==> src/rtl/pipelined_channel_min_window_if.sv <==
// pipelined_channel_min_window_if: pixel stream in, per-pixel and windowed minimum out.
interface pipelined_channel_min_window_if #(
    parameter int DATA_W = 8,
    parameter int NUM_CH = 3,
    parameter int SEL_W  = 2
);
    logic                     in_valid;
    logic                     in_sol;
    logic [NUM_CH*DATA_W-1:0] in_data;
    logic                     out_valid;
    logic [DATA_W-1:0]        out_min;
    logic [SEL_W-1:0]         out_sel;
    logic [DATA_W-1:0]        out_win_min;

    modport master (
        output in_valid, in_sol, in_data,
        input  out_valid, out_min, out_sel, out_win_min
    );

    modport slave (
        input  in_valid, in_sol, in_data,
        output out_valid, out_min, out_sel, out_win_min
    );
endinterface

==> src/rtl/pipelined_channel_min_window.sv <==
// pipelined_channel_min_window: 2-stage per-pixel channel minimum plus trailing
// line-local window minimum over the last WIN valid pixels.
module pipelined_channel_min_window #(
    parameter int DATA_W = 8,
    parameter int NUM_CH = 3,
    parameter int WIN    = 3,
    parameter int SEL_W  = 2
) (
    input logic                           clk,
    input logic                           rst_n,
    pipelined_channel_min_window_if.slave bus
);
    localparam logic [DATA_W-1:0] ONES = '1;

    logic [DATA_W-1:0] ch_min, win_min;
    logic [SEL_W-1:0]  ch_sel;
    logic              s1_valid_q, s1_valid_d, s1_sol_q, s1_sol_d;
    logic [DATA_W-1:0] s1_min_q, s1_min_d;
    logic [SEL_W-1:0]  s1_sel_q, s1_sel_d;
    logic              out_valid_q, out_valid_d;
    logic [DATA_W-1:0] out_min_q, out_min_d, out_win_q, out_win_d;
    logic [SEL_W-1:0]  out_sel_q, out_sel_d;

    // Strict less-than keeps the lowest channel index on ties
    always_comb begin
        ch_min = bus.in_data[DATA_W-1:0];
        ch_sel = '0;
        for (int i = 1; i < NUM_CH; i++) begin
            if (bus.in_data[i*DATA_W +: DATA_W] < ch_min) begin
                ch_min = bus.in_data[i*DATA_W +: DATA_W];
                ch_sel = SEL_W'(i);
            end
        end
        s1_valid_d  = bus.in_valid;
        s1_sol_d    = bus.in_valid & bus.in_sol;
        s1_min_d    = bus.in_valid ? ch_min : s1_min_q;
        s1_sel_d    = bus.in_valid ? ch_sel : s1_sel_q;
        out_valid_d = s1_valid_q;
        out_min_d   = s1_valid_q ? s1_min_q : out_min_q;
        out_sel_d   = s1_valid_q ? s1_sel_q : out_sel_q;
        out_win_d   = s1_valid_q ? win_min : out_win_q;
    end

    generate
        if (WIN > 1) begin : g_hist
            logic [DATA_W-1:0] hist_q [WIN-1];
            logic [DATA_W-1:0] hist_d [WIN-1];
            logic [DATA_W-1:0] eff    [WIN-1];
            // All-ones padding on sol keeps the window from spanning lines
            always_comb begin
                win_min = s1_min_q;
                for (int k = 0; k < WIN-1; k++) begin
                    eff[k] = s1_sol_q ? ONES : hist_q[k];
                    if (eff[k] < win_min) win_min = eff[k];
                end
                hist_d = hist_q;
                if (s1_valid_q) begin
                    hist_d[0] = s1_min_q;
                    for (int k = 1; k < WIN-1; k++) hist_d[k] = eff[k-1];
                end
            end
            always_ff @(posedge clk or negedge rst_n) begin
                if (!rst_n) begin
                    for (int k = 0; k < WIN-1; k++) hist_q[k] <= ONES;
                end else begin
                    hist_q <= hist_d;
                end
            end
        end else begin : g_nohist
            assign win_min = s1_min_q;
        end
    endgenerate

    always_ff @(posedge clk or negedge rst_n) begin
        if (!rst_n) begin
            s1_valid_q  <= 1'b0;
            s1_sol_q    <= 1'b0;
            s1_min_q    <= '0;
            s1_sel_q    <= '0;
            out_valid_q <= 1'b0;
            out_min_q   <= '0;
            out_sel_q   <= '0;
            out_win_q   <= '0;
        end else begin
            s1_valid_q  <= s1_valid_d;
            s1_sol_q    <= s1_sol_d;
            s1_min_q    <= s1_min_d;
            s1_sel_q    <= s1_sel_d;
            out_valid_q <= out_valid_d;
            out_min_q   <= out_min_d;
            out_sel_q   <= out_sel_d;
            out_win_q   <= out_win_d;
        end
    end

    assign bus.out_valid   = out_valid_q;
    assign bus.out_min     = out_min_q;
    assign bus.out_sel     = out_sel_q;
    assign bus.out_win_min = out_win_q;
endmodule

==> src/flat_wrapper.sv <==
// flat-port wrapper written by rule: the top's interface ports become plain ports
module pipelined_channel_min_window_flat 
#(
    parameter int DATA_W = 8,
    parameter int NUM_CH = 3,
    parameter int WIN    = 3,
    parameter int SEL_W  = 2
)
  (clk, rst_n, bus_in_valid, bus_in_sol, bus_in_data, bus_out_valid, bus_out_min, bus_out_sel, bus_out_win_min);
  pipelined_channel_min_window_if #(.DATA_W(DATA_W), .NUM_CH(NUM_CH), .SEL_W(SEL_W)) bus_i ();
  input logic clk;
  input logic rst_n;
  input wire logic [$bits(bus_i.in_valid)-1:0] bus_in_valid;
  input wire logic [$bits(bus_i.in_sol)-1:0] bus_in_sol;
  input wire logic [$bits(bus_i.in_data)-1:0] bus_in_data;
  output wire logic [$bits(bus_i.out_valid)-1:0] bus_out_valid;
  output wire logic [$bits(bus_i.out_min)-1:0] bus_out_min;
  output wire logic [$bits(bus_i.out_sel)-1:0] bus_out_sel;
  output wire logic [$bits(bus_i.out_win_min)-1:0] bus_out_win_min;
  assign bus_i.in_valid = bus_in_valid;
  assign bus_i.in_sol = bus_in_sol;
  assign bus_i.in_data = bus_in_data;
  assign bus_out_valid = bus_i.out_valid;
  assign bus_out_min = bus_i.out_min;
  assign bus_out_sel = bus_i.out_sel;
  assign bus_out_win_min = bus_i.out_win_min;
  pipelined_channel_min_window #(.DATA_W(DATA_W), .NUM_CH(NUM_CH), .WIN(WIN), .SEL_W(SEL_W)) u_core (.clk(clk), .rst_n(rst_n), .bus(bus_i));
endmodule
==> config.mk <==
export PLATFORM = ihp-sg13g2
export DESIGN_NAME = pipelined_channel_min_window_flat
export DESIGN_NICKNAME = d
export VERILOG_FILES = /design/src/rtl/pipelined_channel_min_window_if.sv /design/src/rtl/pipelined_channel_min_window.sv /design/src/flat_wrapper.sv
export SDC_FILE = /design/constraint.sdc
export NUM_CORES = 1
export LEC_CHECK = 0
export BUFFER_PORTS_ARGS = -buffer_cell sg13g2_buf_2
export CAP_MARGIN = 20
export CORE_MARGIN = 20
export CORE_UTILIZATION = 55
export CTS_BUF_LIST = sg13g2_buf_16
export DETAILED_ROUTE_END_ITERATION = 10
export MAX_ROUTING_LAYER = Metal4
export PLACE_DENSITY = 0.8
export SLEW_MARGIN = 5
export SYNTH_ARGS = -nofsm -noshare
export SYNTH_HDL_FRONTEND = slang
export SYNTH_SLANG_ARGS = --single-unit
==> constraint.sdc <==
create_clock -name clk -period 2.4 [get_ports clk]
set_input_delay 0.24 -clock clk [delete_from_list [all_inputs] [get_ports clk]]
set_output_delay 0.24 -clock clk [all_outputs]
set_load 0.02 [all_outputs]
==> results of run 1 <==
[flip-flops by register name, summed over array words and instances, names as in the netlist]
| signal | flops |
|---|---|
| u_core.g_hist.hist_q | 16 |
| u_core.bus.out_min | 8 |
| u_core.bus.out_valid | 1 |
| u_core.s1_sol_q | 1 |
| u_core.bus.out_win_min | 8 |
| u_core.s1_min_q | 8 |
| u_core.s1_sel_q | 2 |
| u_core.out_valid_d | 1 |
| u_core.bus.out_sel | 2 |
[critical path, cell delays in order]
cell      delay [ns]
buf_2           0.08
inv_1           0.05
a221oi_1        0.15
a221oi_1        0.16
buf_1           0.13
a221oi_1        0.15
nand4_1         0.19
a221oi_1        0.23
a21o_1          0.16
nand4_1         0.12
nand3_1         0.17
buf_1           0.15
mux2_1          0.18
o21ai_1         0.08
[cell usage after synthesis, drive strengths merged (4+ instances only)]
cell / count
buf: 26
a21oi: 28
o21ai: 31
nor2: 39
nand2b: 19
a22oi: 13
nor3: 15
dfrbpq: 47
a221oi: 13
and2: 9
mux2: 38
and3: 5
nor2b: 15
inv: 33
nand2: 31
nand3: 5
or2: 6
nor4: 6
nand4: 4
a21o: 8
[kinds of logic after synthesis]
family                 Yosys count  synth area share (%)
AO/OA/AOI/OAI                   93                  16.5
buffers and inverters           59                  8.30
flip-flops                      47                  39.0
multiplexers                    38                  11.7
AND/OR/NAND/NOR                162                  24.5
[what timing repair did]
action | in CTS | in global routing
gates resized for setup | 0 | 4
endpoints found under the setup margin | 0 | 7
setup buffers | 0 | 2
[metal layers]
metal | GRT usage, % | vias up
Metal3 | 11.8 | 123
Metal1 | - | 1553
Metal5 | - | -
Metal4 | 0 | 0
Metal2 | 21.2 | 1375
[cells in the final DEF, fill, tap and decap left out]
cell	count
buf_2	51
dfrbpq_1	47
mux2_1	37
nor2_1	35
inv_1	34
o21ai_1	31
nand2_1	30
a21oi_1	27
buf_1	26
nand2b_1	17
nor3_1	15
nor2b_1	14
a22oi_1	13
a221oi_1	13
and2_1	9
buf_16	9
a21o_1	6
or2_1	6
nor4_1	6
nand3_1	5
nor2_2	4
and3_1	4
nand4_1	4
or3_1	3
or4_1	2
nand2b_2	2
nand3b_1	2
a21o_2	2
and4_1	1
a21oi_2	1
nor2b_2	1
nand2_2	1
mux2_2	1
and3_2	1
[final timing paths]
kind                                           start                         to  slack, ns
max                                   bus_in_data[1]         u_core.s1_min_q[2]       0.20
min                                       bus_in_sol            u_core.s1_sol_q       0.24
max reg2reg                          u_core.s1_sol_q  u_core.bus.out_win_min[0]       0.21
min reg2reg                u_core.bus.out_win_min[5]  u_core.bus.out_win_min[5]       0.29
max in group asynchronous                      rst_n      u_core.bus.out_min[1]       1.54
min in group asynchronous                      rst_n       u_core.bus.out_valid       0.33
[report_power, final]
group	total, W	switching (W)	internal, W
logic	0.000777	0.000402	0.000375
registers	0.00138	0.000103	0.00128
clock network	0.000768	0.000222	0.000545
total	0.00293	0.000728	0.00220
[final cells by class]
cell class,count,area [um^2]
clock buffer,9,408
clock inverter,1,5.44
fill,539,3480
inverter,33,180
multi-input combinational,293,3110
sequential,47,2300
timing repair buffer,77,651
[per-stage QoR]
step                      hold WS [ns]  power (W)  util [%]
final                            0.237    0.00293      65.7
after global routing             0.232    0.00306      65.7
after CTS                        0.228    0.00293      65.5
after detailed placement         0.282    0.00215      61.4
after global placement           0.278    0.00212      61.4
after floorplan                  0.191    0.00196         -
==> results.sh, run 1 <==
export IMPL_dr_wl_metal3_mm=4.70
export IMPL_max_freq_mhz=455
export IMPL_cp_end_kind="flip-flop"
export IMPL_dr_pass1_iters=5
export IMPL_hold_buffers=0
export IMPL_cts_tree="built"
export IMPL_yosysSeqAreaShare_pct=39.0
export IMPL_post_route_min_period_ns=2.20
export IMPL_place_congestion=0.653
export IMPL_rsz0062_at_grt="no"
export IMPL_wl_metal4_um=624
export IMPL_outcome="finished, final reports clean"
export IMPL_wirelength_metal2_mm=6.09
export IMPL_dieArea_mm2=0.0206
export IMPL_relSlewSlack_pct=88.2
export IMPL_layout_nets=489
export IMPL_timing_final_ws_setup_ns=0.204
export IMPL_tap_cell_count=0
export IMPL_drv_fanout=0
export IMPL_p_leak_nw=256
export IMPL_critPathKind="in2reg"
export IMPL_syn_area_mm2=0.00590
export IMPL_synth_top_flop_cell="dfrbpq_1"
export IMPL_place_area_mm2=0.00623
export IMPL_powerDensity_mw_per_mm2=440
export IMPL_hold_class="in2reg"
export IMPL_design_area_mm2=0.00666
export IMPL_critPathMaxFanout=6
export IMPL_grt_pass1_wl_mm=18.7
export IMPL_overflow=0
export IMPL_clk_latency_ns=0.16
export IMPL_synth_top_cells_by_area="dfrbpq_1 39%, mux2_1 11%, o21ai_1 4.8%"
export IMPL_critPathArrivalTime_ns=2.23
export IMPL_ys_warn_count=1
export IMPL_top_layer="Metal4"
export IMPL_first_global_vias=3060
export IMPL_ys_ff_latch=47
export IMPL_netlist_instances=399
export IMPL_ant_nets=0
export IMPL_coreArea_mm2=0.0101
export IMPL_setup_viol=0
export IMPL_hold_depth=2
export IMPL_row_count=26
export IMPL_crit_required_ns=2.43
export IMPL_grtUsageTotal_pct=11.1
export IMPL_num_antenna_cells=0
export IMPL_tns_ns=0
export IMPL_vias=3051
export IMPL_finalNonFillerCells=460
export IMPL_die_x_um=144
export IMPL_layout_drive_gt1_share_pct=15.9
export IMPL_hold_violations=0
export IMPL_syn_to_final_growth_pct=12.8
export IMPL_synth_fp_nets=427
export IMPL_synth_cell_type_count=35
export IMPL_cts_sinks=47
export IMPL_fin_worst_skew_ns=0.00200
export IMPL_start_util_pct=58.2
export IMPL_slew_viol_final=0
export IMPL_yosysTopAreaCell="dfrbpq_1"
export IMPL_dpl_worst_slack_ns=0.0772
export IMPL_cts_root_buf="buf_16"
export IMPL_placed_cells=448
export IMPL_yosysTopAreaCellShare_pct=39.0
export IMPL_port_buffers=46
export IMPL_min_period_over_period_pct=91.5
export IMPL_reg2reg_depth=14
export IMPL_die_height_um=144
export IMPL_cts_max_level=3
export IMPL_vias_per_cell=6.63
export IMPL_clk_pin_slew_ns=0.02
export IMPL_ir_drop_uv=3980
export IMPL_tightest_slew_ns=0.296
export IMPL_io_pins=47
export IMPL_totalWireLength_mm=11.4
export IMPL_start_kind="input pin"
export IMPL_dpl_hpwl_mm=9.03
export IMPL_clockBufferDepth=2
export IMPL_wire_per_inst_um=24.8
export IMPL_drv_cap=0
export IMPL_cts_made_buffers=9
export IMPL_drtIter0Drc=227
export IMPL_grt_antenna_before_repair=0
export IMPL_drc=0
export IMPL_syn_avg_cell_area_um2=14.8
export IMPL_grt_max_degree=9
No activity file was read; power rests on OpenSTA's default activity.
==> run 2, diff against run 1 <==
--- a/config.mk
+++ b/config.mk
@@ -7,6 +7,7 @@
 export LEC_CHECK = 0
 export BUFFER_PORTS_ARGS = -buffer_cell sg13g2_buf_2
 export CAP_MARGIN = 20
+export CORE_ASPECT_RATIO = 0.75
 export CORE_MARGIN = 20
 export CORE_UTILIZATION = 55
 export CTS_BUF_LIST = sg13g2_buf_16
==> run 2 against run 1 <==
Net effect:
- register-to-register slack lost 0.09 ns
- wire length up 3.5%
- sequential cell count stayed put
==> results.sh, run 2 (synthesized netlist as in run 1, its figures left out) <==
export IMPL_outcome="finished, final reports clean"
export IMPL_grt_pass1_wl_mm=18.7
export IMPL_tightest_slew_ns=0.269
export IMPL_dieArea_mm2=0.0207
export IMPL_path_common_cell="mux2_1"
export IMPL_grt_max_degree=9
export IMPL_finalNonFillerCells=472
export IMPL_die_height_um=130
export IMPL_port_buffers=46
export IMPL_row_count=23
export IMPL_drc=0
export IMPL_fin_worst_skew_ns=0.00397
export IMPL_io_pins=47
export IMPL_start_util_pct=57.0
export IMPL_p_sw_share_pct=25.5
export IMPL_die_x_um=160
export IMPL_min_period_over_period_pct=94.9
export IMPL_final_cell_mix="51 x buf_2, 47 x dfrbpq_1, 38 x buf_1, 37 x mux2_1, 35 x nor2_1"
export IMPL_clockBufferDepth=2
export IMPL_setup_viol=0
export IMPL_first_global_vias=3119
export IMPL_place_congestion=0.649
export IMPL_totalWireLength_mm=11.8
export IMPL_fill_cells=522
export IMPL_mostFrequentLayoutCell="buf_2"
export IMPL_grtUsageTotal_pct=10.6
export IMPL_post_route_min_period_ns=2.28
export IMPL_drv_fanout=0
export IMPL_syn_to_final_growth_pct=14.4
export IMPL_powerDensity_mw_per_mm2=439
export IMPL_drv_cap=0
export IMPL_largest_reg_flops=16
export IMPL_cts_max_level=3
export IMPL_relSlewSlack_pct=89.3
export IMPL_start_kind="flip-flop"
export IMPL_startpoint="u_core.s1_sol_q"
export IMPL_slew_viol_final=0
export IMPL_p_leak_nw=269
export IMPL_wire_per_inst_um=25.0
export IMPL_power_w=0.00297
export IMPL_crit_required_ns=2.45
export IMPL_tap_cell_count=0
export IMPL_hold_start="bus_in_sol"
export IMPL_cts_root_buf="buf_16"
export IMPL_layout_nets=501
export IMPL_cts_made_buffers=9
export IMPL_drtIter0Drc=186
export IMPL_grt_antenna_before_repair=0
export IMPL_dr_pass1_iters=4
export IMPL_p_int_w=0.00221
export IMPL_layout_drive_gt1_share_pct=15.5
export IMPL_critPathArrivalTime_ns=2.32
export IMPL_cts_sinks=47
export IMPL_p_seq_share_pct=46.5
export IMPL_critical_path_cell_chain="buf_1 -> nand2b_1 -> a22oi_1 -> and3_1 -> a221oi_1 -> buf_2 -> mux2_1 -> nand3_1 -> o21ai_1 -> a221oi_1 -> o21ai_1 -> buf_1 -> mux2_1 -> mux2_1"
export IMPL_cp_end_kind="flip-flop"
export IMPL_p_comb_share_pct=27.0
export IMPL_critPathKind="reg2reg"
export IMPL_clk_pin_slew_ns=0.02
export IMPL_coreArea_mm2=0.0103
export IMPL_max_freq_mhz=439
export IMPL_clk_latency_ns=0.16
export IMPL_max_stage_delay_ns=0.25
export IMPL_p_clk_share_pct=26.5
export IMPL_ant_nets=0
export IMPL_critPathMaxFanout=7
export IMPL_placed_cells=450
export IMPL_hold_violations=0
export IMPL_tns_ns=0
export IMPL_dpl_hpwl_mm=9.26
export IMPL_num_antenna_cells=0
export IMPL_vias_per_cell=6.53
export IMPL_vias=3080
export IMPL_top_register="u_core.g_hist.hist_q"
export IMPL_ir_drop_uv=5080
export IMPL_hold_buffers=0
export IMPL_crit_slowest_cell="dfrbpq_1"
export IMPL_switchingPower_w=0.000755
export IMPL_cts_tree="built"
export IMPL_worstReg2RegStart="u_core.s1_sol_q"
export IMPL_hold_class="in2reg"
export IMPL_overflow=0
[run 2: area by class of cell]
class / count / area (um^2) / area share [%]
multi-input cells: 293 / 3120 / 46.2
inverters: 33 / 180 / 2.66
repair buffers: 89 / 738 / 10.9
flip-flops and latches: 47 / 2300 / 34.1
clock buffers: 9 / 408 / 6.05
clock inverters: 1 / 5.44 / 0.0806
[run 2: repair_timing]
| item | 4_1_cts | 5_1_grt |
|---|---|---|
| gates resized for setup | 0 | 1 |
| setup endpoints to repair | 0 | 10 |
| setup buffers | 0 | 12 |
[run 2: worst paths after layout]
kind / to / slack [ns] / cells past startpoint
max reg2reg: u_core.bus.out_win_min[0] / 0.12 / 14
max: u_core.bus.out_win_min[0] / 0.12 / 14
min: u_core.s1_sol_q / 0.24 / 2
min reg2reg: u_core.bus.out_win_min[5] / 0.29 / 2
min in group asynchronous: u_core.g_hist.hist_q[4] / 0.32 / 1
max in group asynchronous: u_core.bus.out_win_min[2] / 1.55 / 3
[run 2: through the flow]
| step | hold WS, ns | utilization [%] | cell area, um^2 | setup slack (ns) |
|---|---|---|---|---|
| 2_1_floorplan | 0.191 | - | 5900 | 0.498 |
| 3_3_place_gp | 0.278 | 60.3 | 6240 | 0.145 |
| 3_5_place_dp | 0.285 | 60.3 | 6240 | -0.0154 |
| 4_1_cts | 0.229 | 64.3 | 6660 | 0.0937 |
| 5_1_grt | 0.230 | 65.3 | 6750 | -0.0437 |
| 6_report | 0.236 | 65.3 | 6750 | 0.122 |
[run 2: power groups by stage]
| stage | Clock, W | Sequential, W | Combinational, W |
|---|---|---|---|
| floorplan | 0 | 0.00140 | 0.000562 |
| global placement | 0 | 0.00138 | 0.000751 |
| detailed placement | 0 | 0.00139 | 0.000772 |
| CTS | 0.000791 | 0.00138 | 0.000778 |
| global route | 0.000819 | 0.00140 | 0.000868 |
| finish | 0.000785 | 0.00138 | 0.000801 |
[run 2: routing by layer]
layer,vias to the layer above,routed length [um],GRT usage (%)
Metal1,1561,-,-
Metal2,1435,5650,17.4
Metal3,84,5690,13.3
Metal4,0,465,0.217
Metal5,-,0,-
[run 2: worst max-delay path, delay by kind of cell (launching register included)]
| kind | cells | cell delay [ns] |
|---|---|---|
| buf+inv | 3 | 0.47 |
| compound gates | 5 | 0.71 |
| mux | 3 | 0.42 |
| simple gates | 3 | 0.31 |
| flops | 1 | 0.25 |
